$ cat config.mk
export PLATFORM = ihp-sg13g2
export DESIGN_NAME = ps2_key_ctrl
export DESIGN_NICKNAME = d
export VERILOG_FILES = /design/src/rtl/ps2_pkg.sv /design/src/rtl/ps2_rx_frame.sv /design/src/rtl/ps2_key_ctrl.sv
export SDC_FILE = /design/constraint.sdc
export NUM_CORES = 1
export LEC_CHECK = 0
export BUFFER_PORTS_ARGS = -buffer_cell sg13g2_buf_4
export CAP_MARGIN = 0
export CORE_MARGIN = 20
export CORE_UTILIZATION = 39
export DETAILED_ROUTE_END_ITERATION = 8
export SYNTH_ARGS = -nofsm -noshare
export SYNTH_HDL_FRONTEND = slang
export SYNTH_SLANG_ARGS = --single-unit
$ cat constraint.sdc
create_clock -name clk -period 1.97 [get_ports clk]
set_input_delay 0.394 -clock clk [delete_from_list [all_inputs] [get_ports clk]]
set_output_delay 0.394 -clock clk [all_outputs]
set_load 0.01 [all_outputs]
$ cat src/rtl/ps2_pkg.sv
// Shared key indices, scancodes, receiver state encoding and event record for the PS/2 key controller.
package ps2_pkg;

  localparam int unsigned NUM_KEYS = 7;

  localparam logic [2:0] KEY_UP    = 3'd0;
  localparam logic [2:0] KEY_DOWN  = 3'd1;
  localparam logic [2:0] KEY_LEFT  = 3'd2;
  localparam logic [2:0] KEY_RIGHT = 3'd3;
  localparam logic [2:0] KEY_SPACE = 3'd4;
  localparam logic [2:0] KEY_ENTER = 3'd5;
  localparam logic [2:0] KEY_ESC   = 3'd6;

  localparam logic [7:0] SC_EXT   = 8'hE0;
  localparam logic [7:0] SC_BRK   = 8'hF0;
  localparam logic [7:0] SC_UP    = 8'h75;
  localparam logic [7:0] SC_DOWN  = 8'h72;
  localparam logic [7:0] SC_LEFT  = 8'h6B;
  localparam logic [7:0] SC_RIGHT = 8'h74;
  localparam logic [7:0] SC_SPACE = 8'h29;
  localparam logic [7:0] SC_ENTER = 8'h5A;
  localparam logic [7:0] SC_ESC   = 8'h76;

  typedef enum logic [1:0] {
    RX_IDLE,
    RX_DATA,
    RX_PAR,
    RX_STOP
  } rx_state_e;

  typedef struct packed {
    logic [2:0] key;
    logic       make;
  } key_evt_t;

  typedef struct packed {
    logic       hit;
    logic [2:0] key;
  } key_map_t;

  // Extended and plain code spaces overlap numerically, so ext selects the table.
  function automatic key_map_t map_code(input logic ext, input logic [7:0] code);
    key_map_t m;
    m.hit = 1'b1;
    m.key = KEY_UP;
    if (ext) begin
      case (code)
        SC_UP:    m.key = KEY_UP;
        SC_DOWN:  m.key = KEY_DOWN;
        SC_LEFT:  m.key = KEY_LEFT;
        SC_RIGHT: m.key = KEY_RIGHT;
        default:  m.hit = 1'b0;
      endcase
    end else begin
      case (code)
        SC_SPACE: m.key = KEY_SPACE;
        SC_ENTER: m.key = KEY_ENTER;
        SC_ESC:   m.key = KEY_ESC;
        default:  m.hit = 1'b0;
      endcase
    end
    return m;
  endfunction

endpackage

$ cat src/rtl/ps2_rx_frame.sv
// PS/2 bit-level receiver: synchronizes the device lines, assembles 11-bit frames
// and emits one-cycle byte strobes or frame-error pulses.
module ps2_rx_frame
  import ps2_pkg::*;
#(
  parameter int unsigned TIMEOUT_CYC  = 20000,
  parameter int unsigned CHECK_PARITY = 0
) (
  input  logic       clk,
  input  logic       rst,
  input  logic       i_ps2_clk,
  input  logic       i_ps2_dat,
  output logic       o_byte_valid,
  output logic [7:0] o_byte,
  output logic       o_frame_err
);

  localparam int unsigned CNT_W = $clog2(TIMEOUT_CYC + 1);

  logic [1:0]       r_clk_sync;
  logic [1:0]       r_dat_sync;
  logic             r_clk_prev;
  rx_state_e        r_state;
  logic [CNT_W-1:0] r_idle_cnt;
  logic [2:0]       r_bit_cnt;
  logic [7:0]       r_shift;
  logic             r_par;
  logic             r_byte_valid;
  logic [7:0]       r_byte;
  logic             r_frame_err;

  logic w_fall;
  logic w_dat;
  logic w_timeout;
  logic w_par_bad;

  assign w_fall    = r_clk_prev & ~r_clk_sync[1];
  assign w_dat     = r_dat_sync[1];
  assign w_timeout = (r_state != RX_IDLE) && !w_fall &&
                     (r_idle_cnt == CNT_W'(TIMEOUT_CYC - 1));
  assign w_par_bad = (CHECK_PARITY != 0) && !(^{r_shift, r_par});

  always_ff @(posedge clk) begin
    if (rst) begin
      r_clk_sync   <= '1;
      r_dat_sync   <= '1;
      r_clk_prev   <= 1'b1;
      r_state      <= RX_IDLE;
      r_idle_cnt   <= '0;
      r_bit_cnt    <= '0;
      r_shift      <= '0;
      r_par        <= 1'b0;
      r_byte_valid <= 1'b0;
      r_byte       <= '0;
      r_frame_err  <= 1'b0;
    end else begin
      r_clk_sync   <= {r_clk_sync[0], i_ps2_clk};
      r_dat_sync   <= {r_dat_sync[0], i_ps2_dat};
      r_clk_prev   <= r_clk_sync[1];
      r_byte_valid <= 1'b0;
      r_frame_err  <= 1'b0;

      if (w_fall || r_state == RX_IDLE) begin
        r_idle_cnt <= '0;
      end else begin
        r_idle_cnt <= r_idle_cnt + CNT_W'(1);
      end

      if (w_timeout) begin
        r_state     <= RX_IDLE;
        r_frame_err <= 1'b1;
      end else if (w_fall) begin
        case (r_state)
          RX_IDLE: begin
            if (!w_dat) begin
              r_state   <= RX_DATA;
              r_bit_cnt <= '0;
            end
          end
          RX_DATA: begin
            r_shift   <= {w_dat, r_shift[7:1]};
            r_bit_cnt <= r_bit_cnt + 3'd1;
            if (r_bit_cnt == 3'd7) begin
              r_state <= RX_PAR;
            end
          end
          RX_PAR: begin
            r_par   <= w_dat;
            r_state <= RX_STOP;
          end
          RX_STOP: begin
            r_state <= RX_IDLE;
            if (w_dat && !w_par_bad) begin
              r_byte_valid <= 1'b1;
              r_byte       <= r_shift;
            end else begin
              r_frame_err <= 1'b1;
            end
          end
          default: r_state <= RX_IDLE;
        endcase
      end
    end
  end

  assign o_byte_valid = r_byte_valid;
  assign o_byte       = r_byte;
  assign o_frame_err  = r_frame_err;

endmodule

$ cat src/rtl/ps2_key_ctrl.sv
// PS/2 keyboard controller: decodes E0/F0-prefixed scancodes for seven keys,
// tracks held state and queues make/release events in a 4-entry show-ahead FIFO.
module ps2_key_ctrl
  import ps2_pkg::*;
#(
  parameter int unsigned TIMEOUT_CYC  = 20000,
  parameter int unsigned CHECK_PARITY = 0
) (
  input  logic                clk,
  input  logic                rst,
  input  logic                ps2Clk,
  input  logic                ps2Dat,
  output logic                evtValid,
  input  logic                evtReady,
  output logic [2:0]          evtKey,
  output logic                evtMake,
  output logic [NUM_KEYS-1:0] held,
  output logic                frameErr,
  output logic                evtOvfl
);

  logic       w_byte_valid;
  logic [7:0] w_byte;
  logic       w_frame_err;

  ps2_rx_frame #(
    .TIMEOUT_CYC  (TIMEOUT_CYC),
    .CHECK_PARITY (CHECK_PARITY)
  ) u_rx (
    .clk          (clk),
    .rst          (rst),
    .i_ps2_clk    (ps2Clk),
    .i_ps2_dat    (ps2Dat),
    .o_byte_valid (w_byte_valid),
    .o_byte       (w_byte),
    .o_frame_err  (w_frame_err)
  );

  logic                r_ext;
  logic                r_brk;
  logic [NUM_KEYS-1:0] r_held;

  key_map_t            w_map;
  logic                w_is_prefix;
  logic                w_push;
  key_evt_t            w_evt;
  logic [NUM_KEYS-1:0] w_held_nxt;

  assign w_map       = map_code(r_ext, w_byte);
  assign w_is_prefix = (w_byte == SC_EXT) || (w_byte == SC_BRK);

  // Held state follows the key even when the FIFO drops the event.
  always_comb begin
    w_push     = 1'b0;
    w_evt      = '0;
    w_held_nxt = r_held;
    if (w_byte_valid && !w_is_prefix && w_map.hit) begin
      if (!r_brk && !r_held[w_map.key]) begin
        w_held_nxt[w_map.key] = 1'b1;
        w_push                = 1'b1;
        w_evt                 = '{key: w_map.key, make: 1'b1};
      end else if (r_brk && r_held[w_map.key]) begin
        w_held_nxt[w_map.key] = 1'b0;
        w_push                = 1'b1;
        w_evt                 = '{key: w_map.key, make: 1'b0};
      end
    end
  end

  always_ff @(posedge clk) begin
    if (rst) begin
      r_ext  <= 1'b0;
      r_brk  <= 1'b0;
      r_held <= '0;
    end else begin
      r_held <= w_held_nxt;
      if (w_frame_err) begin
        r_ext <= 1'b0;
        r_brk <= 1'b0;
      end else if (w_byte_valid) begin
        if (w_byte == SC_EXT) begin
          r_ext <= 1'b1;
        end else if (w_byte == SC_BRK) begin
          r_brk <= 1'b1;
        end else begin
          r_ext <= 1'b0;
          r_brk <= 1'b0;
        end
      end
    end
  end

  key_evt_t   r_mem [4];
  logic [1:0] r_wr_ptr;
  logic [1:0] r_rd_ptr;
  logic [2:0] r_count;
  logic       r_ovfl;

  logic     w_empty;
  logic     w_full;
  logic     w_pop;
  logic     w_wr;
  key_evt_t w_head;

  assign w_empty = (r_count == 3'd0);
  assign w_full  = (r_count == 3'd4);
  assign w_pop   = !w_empty && evtReady;
  assign w_wr    = w_push && (!w_full || w_pop);
  assign w_head  = r_mem[r_rd_ptr];

  always_ff @(posedge clk) begin
    if (rst) begin
      r_wr_ptr <= '0;
      r_rd_ptr <= '0;
      r_count  <= '0;
      r_ovfl   <= 1'b0;
    end else begin
      r_ovfl  <= w_push && w_full && !w_pop;
      r_count <= r_count + 3'(w_wr) - 3'(w_pop);
      if (w_wr) begin
        r_wr_ptr <= r_wr_ptr + 2'd1;
      end
      if (w_pop) begin
        r_rd_ptr <= r_rd_ptr + 2'd1;
      end
    end
  end

  always_ff @(posedge clk) begin
    if (w_wr) begin
      r_mem[r_wr_ptr] <= w_evt;
    end
  end

  assign evtValid = !w_empty;
  assign evtKey   = w_empty ? '0 : w_head.key;
  assign evtMake  = w_empty ? 1'b0 : w_head.make;
  assign held     = r_held;
  assign frameErr = w_frame_err;
  assign evtOvfl  = r_ovfl;

endmodule

# Yosys cells after proc, flatten, opt, wreduce, memory -nomap -nowiden
# Memories as Yosys holds them, arrays and structs flattened. A register that Yosys moved wholly into a read port is not among the register bits.
# Cells that the tools add are included.
totals:
  in_bits: 5
  reg_bits: 60
  word_cells: 128
  n_memories: 1
  ram_bits: 16
op_classes:
  bitwise_logic: 9
  n_mux: 36
  eq_ne: 18
  n_reduce_logical: 39
  magnitude_cmp: 2
  add_sub_neg: 6
memory_table:
  columns: ["memory", "depth", "width", "read_ports", "rd_clocked_by_memory_dff", "write_ports", "line_no", "text"]
  rows:
  - ["r_mem", 4, 4, 1, 1, 1, "ps2_key_ctrl.sv:93", "key_evt_t r_mem [4];"]
ops:
  columns: ["operator", "count"]
  rows:
  - ["== test 8 x 7 -> 1 bit (second input constant)", 6]
  - ["two-way mux 1 bit", 18]
  - ["== test 8 bit (second input constant)", 2]
  - ["two-way mux 4 bit", 4]
  - ["adder 15 x 1 -> 15 bit (second input constant)", 1]
  - ["== test 15 bit (second input constant)", 1]
  - ["two-way mux 7 bit", 2]
  - ["logical AND 1 bit", 11]
  - ["case mux 3 bit (3 select lines)", 1]
  - ["== test 8 x 6 -> 1 bit (second input constant)", 1]
  - ["two-way mux 2 bit", 4]
  - ["case mux 2 bit (4 select lines)", 1]
  - ["AND reduction 4 bit", 2]
  - ["OR reduction 4 bit", 2]
  - ["bitwise AND 7 bit", 1]
  - ["logical NOT 1 bit", 7]
  - ["inverter 7 bit", 1]
  - ["bitwise OR 7 bit", 1]
  - ["== test 3 bit (second input constant)", 2]
  - ["two-way mux 3 bit", 2]
  - ["case mux 2 bit (3 select lines)", 1]
  - ["case mux 3 bit (2 select lines)", 1]
  - ["AND reduction 2 bit", 3]
  - ["AND reduction 3 bit", 2]
  - ["20 further kinds", 33]

# Depth between registers and ports, before layout
# Gate-level depths: netlist of the first run.
logic_depth:
  ltp_word: 13
  ltp_mapped: 13
  ltp_nobuf: 9

# By module
# From an unflattened synthesis of the first run, not the netlist that was laid out.
unflattened:
  hier_cells: 437
  hier_area_um2: 7464.4
by_module_without_submodules:
  columns: ["module", "cells_each", "area_per_inst_um2", "n_inst", "seq_area_each_um2"]
  rows:
  - ["ps2_key_ctrl", 239, 3859.2, 1, 1714.6]
  - ["ps2_rx_frame", 198, 3605.2, 1, 2106.5]

# Least setup slack after synthesis of the first run
# Ideal clock, no wire load.
synth_path:
  path_kind: "register to register"
  start: "register u_rx.r_byte[1], in the netlist u_rx.o_byte[1]"
  end: "memory r_mem[1][1] (netlist bit)"
  path_stages_with_launch: 11
  period_less_slack_ns: 1.762
  t_arrival_ns: 1.644
  setup_slack_ns: 0.208
  t_required_ns: 1.852
  path_cell_list: "dfrbpq_1 > buf_16 > nor2b_2 > and4_2 > o21ai_1 > a221oi_1 > and4_1 > buf_8 > o21ai_1 > buf_2 > mux2_1"
synth_via:
  elab_chain_len: 12
  elab_cells_between_ends: 34
  cone_classes: "eq/ne: 9; mux: 15; reduce/logical: 10"
synth_rtl:
  columns: ["item", "line_no", "text"]
  rows:
  - ["start: declaration", "ps2_rx_frame.sv:29", "logic [7:0] r_byte;"]
  - ["start signal: assignment", "ps2_rx_frame.sv:95", "r_byte <= r_shift;"]
  - ["== test 8 x 7 -> 1 bit, or another cell as far along", "ps2_pkg.sv:55", "case (code)"]
  - ["case mux 3 bit (3 select lines) / case mux 2 bit (3 select lines) (equally long branches)", "ps2_pkg.sv:55, ps2_pkg.sv:47", null]
  - ["two-way mux 4 bit", "ps2_pkg.sv:46", "if (ext) begin"]
  - ["binary-select mux 1 bit (select 3 bit)", "ps2_key_ctrl.sv:58, ps2_key_ctrl.sv:62", null]
  - ["two-way mux 1 bit (implied by the code)", "ps2_key_ctrl.sv:58, ps2_key_ctrl.sv:62", null]
  - ["logical AND 1 bit / logical NOT 1 bit (equally long branches)", "ps2_key_ctrl.sv:62, ps2_key_ctrl.sv:58", null]
  - ["two-way mux 1 bit / logical AND 1 bit (equally long branches)", "ps2_key_ctrl.sv:62, ps2_key_ctrl.sv:58", null]
  - ["two-way mux 1 bit", "ps2_key_ctrl.sv:58", "if (!r_brk && !r_held[w_map.key]) begin"]
  - ["two-way mux 1 bit", "ps2_key_ctrl.sv:57", "if (w_byte_valid && !w_is_prefix && w_map.hit) begin"]
  - ["logical AND 1 bit", "ps2_key_ctrl.sv:108", "assign w_wr = w_push && (!w_full || w_pop);"]
  - ["two-way mux 1 bit", "ps2_key_ctrl.sv:130", "if (w_wr) begin"]
  - ["two-way mux 1 bit (implied by the code)", "ps2_key_ctrl.sv:131", "r_mem[r_wr_ptr] <= w_evt;"]
  - ["end: declaration", "ps2_key_ctrl.sv:93", null]
# Several ways; a longest one is shown, not always the timed one. The select of a mux whose other input is x is not followed.

# Final worst setup path of the first run
layout_path:
  start: "register u_rx.r_byte[1], in the netlist u_rx.o_byte[1]"
  end: "memory r_mem[0][2] (netlist bit)"
# The elaborated chain is that of the path after synthesis.

==> key figures, run 1 <==
Timing
  – Max-fanout violation count: 1
  – Setup tns final: 0 ps
  – Max-slew headroom: 82.4%
  – Final hold slack: 239 ps
  – Fin crit period: 1900 ps
  – Fmax: 527 MHz
  – Worst Skew: 5.19 ps
  – Worst Tran Pin Value: 441 ps
  – Setup-failing EPs final: 0
  – Final worst-path cycle share: 96.3%
  – Max-slew violations: 0
  – Final Hold Viols: 0
  – Setup ws final: 72.0 ps

Placed design
  – Pre-CTS setup slack: 93.8 ps
  – DP HPWL: 8.73 mm
  – Number of port buffers: 18
  – Gpl congestion: 0.483
  – Placed cell areas: 8200 um^2

Global routing
  – GR Util All Layers: 5.17%
  – First-pass GRT wire length: 19.0 mm
  – GRT overflow: 0
  – Vias in the first global route: 3,313
  – Largest net degree at the start of global routing: 17
  – Initial antenna violation count: 0

Pwr
  – Reg power frac: 66.6%
  – Pwr Density: 369 nW/um^2
  – Logic pwr share: 1.5%
  – LEAKAGE: 632 nW
  – Switch share: 13.8%
  – Tot Pwr: 3.20 mW
  – VDD IR max: 3170 uV
  – Int Pwr: 2.76 mW
  – Sw Pwr: 0.443 mW
  – Clock share of power: 31.8%

CTS
  – Maximum clock path buffer count: 2
  – Clock sink total: 78
  – Clock H-tree levels: 4
  – Worst-Skew Late Latency: 340 ps
  – TritonCTS clock tree: done
  – Cts bufs inserted: 17
  – Clock-pin slew on the worst setup and hold paths: 40 ps
  – Clk Tree Root Cell: buf_4

Critical path
  – Worst Setup Path Type: flip-flop to flip-flop
  – Data arrival, critical path: 2110 ps
  – Crit end category: flip-flop
  – Critical Path Fanout Max: 8
  – Crit path launch type: flip-flop
  – WP data required: 2180 ps

Floorplanning
  – Core Area: 18,300 um^2
  – Cell Rows: 35
  – Well Taps: 0
  – Die area: 31,900 um^2
  – Die Span Y: 179 um
  – Top Ports: 19
  – Die span in x: 179 um
  – Starting Density: 41.0%

Logic synthesis
  – Cell count after synthesis: 452
  – Synthesized area: 7500 um^2
  – Mean Syn Cell Area: 16.6 um^2
  – Dominant cells by area after synthesis: dfrbpq_1 51%, nand2_1 6.2%, a21oi_1 4.8%
  – Yosys top cell area share: 50.9%
  – #FFs+latches synth: 78
  – Post-synth top area cell: dfrbpq_1
  – Netlist cell types: 39
  – Post-synth top flop: dfrbpq_1
  – Synth warnings: 1
  – Register area share after synthesis: 50.9%

Detailed routing
  – DR pass1 iterations: 6
  – Antenna viol nets, final: 0
  – DR iter-0 viols: 139
  – DRC Markers: 0
  – Vias post-DR: 3,236
  – Vias/cell: 5.70
  – Final WL: 11.5 mm
  – Routed wire per std cell: 20.2 um

Run
  – MaxCap Viol Count: 0

Status
  – Status: finished, violations left
  – Failing checks: fanout limit

Finish
  – Fin area: 8680 um^2
  – Area Growth Syn to Fin: 15.7%
  – Multi-input gate area: 3260 um^2
  – Seq. cell area: 3820 um^2
  – Number of fill cells: 1,097
  – Layout cell share with drive strength beyond 1: 9.15%
  – Nets@finish: 573
  – Most frequent cells in the layout: 78 x dfrbpq_1, 78 x tiehi, 64 x nand2_1
  – N_diodes: 0

Worst hold path
  – Min-Delay Path Class: primary input to flip-flop
==> repair_timing <==
item | 4_1_cts | 5_1_grt
hold buffers | 0 | 0
setup buffers | 0 | 5
gates resized for setup | 0 | 8
endpoints found under the setup margin | 0 | 22
==> area by class of cell <==
class / count / share of cell area (%)
timing repair buffer: 50 / 5.90
multi-input combinational: 322 / 37.6
tie: 78 / 6.52
inverter: 21 / 1.32
clock inverter: 2 / 0.125
clock buffer: 17 / 4.52
sequential: 78 / 44.0
==> final timing paths <==
kind / start / to / slack, ps / depth (start not counted)
min: ps2Dat / u_rx.r_dat_sync[0] / 240 / 2
max reg2reg: u_rx.o_byte[1] / r_mem[0][2] / 70 / 9
max: u_rx.o_byte[1] / r_mem[0][2] / 70 / 9
min reg2reg: u_rx.r_dat_sync[0] / u_rx.r_dat_sync[1] / 280 / 1
==> Yosys cell counts, types with 11 or more instances <==
library cell,n
a21oi_1,40
buf_1,21
dfrbpq_1,78
inv_1,21
nand2_1,64
nand2b_1,12
nand3_1,15
nor2_1,36
o21ai_1,29
or2_1,11
xnor2_1,11
==> power by group through the flow <==
stage	combinational (mW)	clock [mW]	sequential [mW]
5_1_grt	0.0568	1.12	2.13
4_1_cts	0.0470	1.05	2.13
3_3_place_gp	0.0467	0	2.16
2_1_floorplan	0.0329	0	2.16
6_report	0.0490	1.02	2.14
3_5_place_dp	0.0469	0	2.16
==> worst max-delay path, stage by stage (launching register included) <==
cell and delay, ps:
dfrbpq_1 210, nor2b_2 140, and4_2 230, o21ai_1 110, mux2_1 160, o21ai_1 240
and4_2 320, o21ai_1 180, buf_1 110, o21ai_1 70
==> through the flow <==
| step | cells | util [%] |
|---|---|---|
| after detailed placement | 544 | 44.8 |
| after floorplan | 529 | - |
| after global routing | 568 | 47.4 |
| after global placement | 544 | 44.8 |
| after CTS | 563 | 47.0 |
| final | 568 | 47.4 |
==> cell families (layout without fill, tap and decap cells) <==
kind of cell    after synthesis  count (layout)  share of synthesized area (%)
other cells                   1              78                         0.0968
flops                        78              78                           50.9
buf+inv                      51              90                           5.78
mux                          12              12                           3.97
compound gates               86              86                           11.3
simple gates                206             206                           24.5
xor+xnor                     18              18                           3.48
==> layer usage <==
layer / part of all wire [%] / wire, um / vias up / global-route usage [%]
Metal1: - / - / 1764 / -
Metal2: 53 / 6110 / 1417 / 12.6
Metal3: 45 / 5150 / 55 / 8.49
Metal4: 2.0 / 232 / 0 / 0
Metal5: 0 / 0 / - / 0
==> sequential cells by signal, summed over array words and instances, names as in the netlist, 2 cells and up, named ones only <==
register         flops
r_wr_ptr             2
u_rx.r_shift         8
r_count              3
u_rx.r_clk_sync      2
u_rx.r_state         2
r_mem               16
u_rx.r_bit_cnt       3
held                 7
u_rx.o_byte          8
u_rx.r_idle_cnt     15
u_rx.r_dat_sync      2
r_rd_ptr             2
(Power assumes the default switching activity.)
==> run 2: changes to the inputs <==
CORE_ASPECT_RATIO = 1.5   (was unset)
CORE_MARGIN = 30   (was 20)
==> run 2 against run 1 <==
  * The flow still finishes with violations (fanout limit)
  * Via count rose by 2.1%
  * First-iteration DRC count fell by 7.2%
  * Cell area rose by 5.0%
  * Fmax rose by 4.7%
  * Final cell count rose by 2.1%
  * Sequential power barely moved
  * Flip-flop and latch count did not move
  * Largest cell class unchanged
  * Highest routed layer unchanged
==> key figures, run 2 (synthesized netlist as in run 1, its figures left out) <==
Status
  – Status: finished, violations left
  – Failing checks: fanout limit

Detailed routing
  – DR pass1 iterations: 4 (-2)
  – DRC Markers: 0 (unchanged)
  – Routed wire per std cell: 21.4 um (+5.7%)
  – Antenna viol nets, final: 0 (unchanged)
  – Vias post-DR: 3,303 (+2.1%)
  – DR iter-0 viols: 129 (-7.2%)
  – Final WL: 12.4 mm (+7.9%)
  – Vias/cell: 5.69 (about the same)

Floorplanning
  – Core Area: 18,800 um^2 (+2.6%)
  – Die Span Y: 230 um (+29%)
  – Cell Rows: 44 (+26%)
  – Top Ports: 19 (unchanged)
  – Die area: 39,800 um^2 (+25%)
  – Die span in x: 173 um (-3.0%)
  – Starting Density: 40.0% (-1.0 points)
  – Well Taps: 0 (unchanged)

Timing
  – Max-slew violations: 0 (unchanged)
  – Max-slew headroom: 80.2% (-2.2 points)
  – RSZ-0062 raised after global routing: no
  – Fmax: 552 MHz (+4.7%)
  – Setup-failing EPs final: 0 (unchanged)
  – Worst Skew: 18.4 ps (+13.2 ps)
  – Final hold slack: 285 ps (+45.9 ps)
  – Setup ws final: 158 ps (+85.7 ps)
  – Final Hold Viols: 0 (unchanged)
  – Worst Tran Pin Value: 496 ps (+54.2 ps)
  – Fin crit period: 1810 ps (-85.7 ps)
  – Max-fanout violation count: 1 (unchanged)
  – Setup tns final: 0 ps (unchanged)
  – Final worst-path cycle share: 92.0% (-4.4 points)

Finish
  – Nets@finish: 585 (+2.1%)
  – N_diodes: 0 (unchanged)
  – Top Registers: r_mem x16, u_rx.r_idle_cnt x15
  – Most frequent cells in the layout: 78 x tiehi, 77 x dfrbpq_1, 64 x nand2_1
  – Layout cell share with drive strength beyond 1: 8.79% (-0.36 points)
  – Max reg flops: 16 (unchanged)
  – Most common cell after layout, fill and taps aside: tiehi
  – Fin area: 9110 um^2 (+5.0%)
  – Final core occ: 48.6% (+1.1 points)
  – Biggest register: r_mem
  – Area Growth Syn to Fin: 21.5%
  – Non-Filler Instances: 580 (+2.1%)

Global routing
  – GR Util All Layers: 4.32% (-0.84 points)
  – Initial antenna violation count: 0 (unchanged)
  – Largest net degree at the start of global routing: 17 (unchanged)
  – First-pass GRT wire length: 19.6 mm (+3.1%)
  – Vias in the first global route: 3,123 (-5.7%)
  – GRT overflow: 0 (unchanged)

Pwr
  – Int Pwr: 3.37 mW (+22%)
  – LEAKAGE: 646 nW (+2.2%)
  – Reg power frac: 54.7% (-12 points)
  – Pwr Density: 429 nW/um^2 (+16%)
  – Tot Pwr: 3.91 mW (+22%)
  – VDD IR max: 5380 uV (+70%)
  – Clock share of power: 44.0% (+12 points)
  – Switch share: 13.9% (+0.041 points)
  – Logic pwr share: 1.2% (-0.3 points)
  – Sw Pwr: 0.543 mW (+22%)

Worst hold path
  – Min-Delay Path Class: flip-flop to flip-flop

Run
  – MaxCap Viol Count: 0 (unchanged)

CTS
  – Clock-pin slew on the worst setup and hold paths: 30 ps (about the same)
  – Maximum clock path buffer count: 2 (unchanged)
  – Clock sink total: 78 (unchanged)
  – Clock H-tree levels: 4 (unchanged)
  – Cts bufs inserted: 17 (unchanged)
  – Worst-Skew Late Latency: 310 ps (-30 ps)
  – Clk Tree Root Cell: buf_8
  – TritonCTS clock tree: done

Placed design
  – Gpl congestion: 0.481 (-0.52%)
  – DP HPWL: 9.81 mm (+12%)
  – Dpl cells: 546 (+0.37%)
  – Placed cell areas: 8210 um^2 (+0.20%)
  – Number of port buffers: 18 (unchanged)
  – Pre-CTS setup slack: 16.9 ps (-76.9 ps)

Critical path
  – Data arrival, critical path: 2000 ps (-110 ps)
  – Crit path launch type: flip-flop
  – Crit end category: flip-flop
  – Worst Setup Path Type: flip-flop to flip-flop
  – Max incr delay on CP: 280 ps (-40 ps)
  – WP data required: 2160 ps (-20 ps)
  – WP buf/inv: 3 (+2)
  – Critical Path Fanout Max: 8 (unchanged)
  – Cell Chain, Critical Path: buf_1 -> nor4_2 -> o21ai_1 -> or3_1 -> nand4_1 -> buf_1 -> and4_2 -> o21ai_1 -> buf_8 -> mux2_1
  – Slowest CP cell: and4_2
  – Top Family by Delay on Critical Path: simple AND/OR/NAND/NOR gates
## run 2: worst paths after layout
check	from	end	slack, ps	depth (start not counted)
worst max-delay path	u_rx.o_byte[1]	r_mem[0][1]	160	10
worst min register to register	u_rx.r_dat_sync[0]	u_rx.r_dat_sync[1]	290	1
worst max register to register	u_rx.o_byte[1]	r_mem[0][1]	160	10
worst min-delay path	u_rx.r_dat_sync[0]	u_rx.r_dat_sync[1]	290	1
## run 2: power groups by stage
| stage | clock network (mW) | logic, mW | registers, mW |
|---|---|---|---|
| 6_report | 1.72 | 0.0487 | 2.14 |
| 5_1_grt | 1.83 | 0.0564 | 2.14 |
| 4_1_cts | 1.76 | 0.0469 | 2.14 |
| 3_5_place_dp | 0 | 0.0468 | 2.16 |
| 3_3_place_gp | 0 | 0.0459 | 2.16 |
| 2_1_floorplan | 0 | 0.0329 | 2.16 |
## run 2: routing by layer
layer	wire, um	global-route usage [%]	up-vias
Metal1	-	-	1779
Metal2	7720	12.7	1464
Metal4	380	0.125	0
Metal3	4290	5.44	60
Metal5	0	0	-
## run 2: final cells by class
class	count	area, um^2
Clock inverter	2	10.9
Sequential cell	78	3820
Fill cell	1107	9650
Tie cell	78	566
Clock buffer	17	749
Inverter	21	114
Timing Repair Buffer	62	606
Multi-Input combinational cell	322	3240
## run 2: repair_timing
action	CTS	global route
hold buffers	0	0
setup endpoints to repair	0	19
setup buffers	0	15
resized for setup	0	4
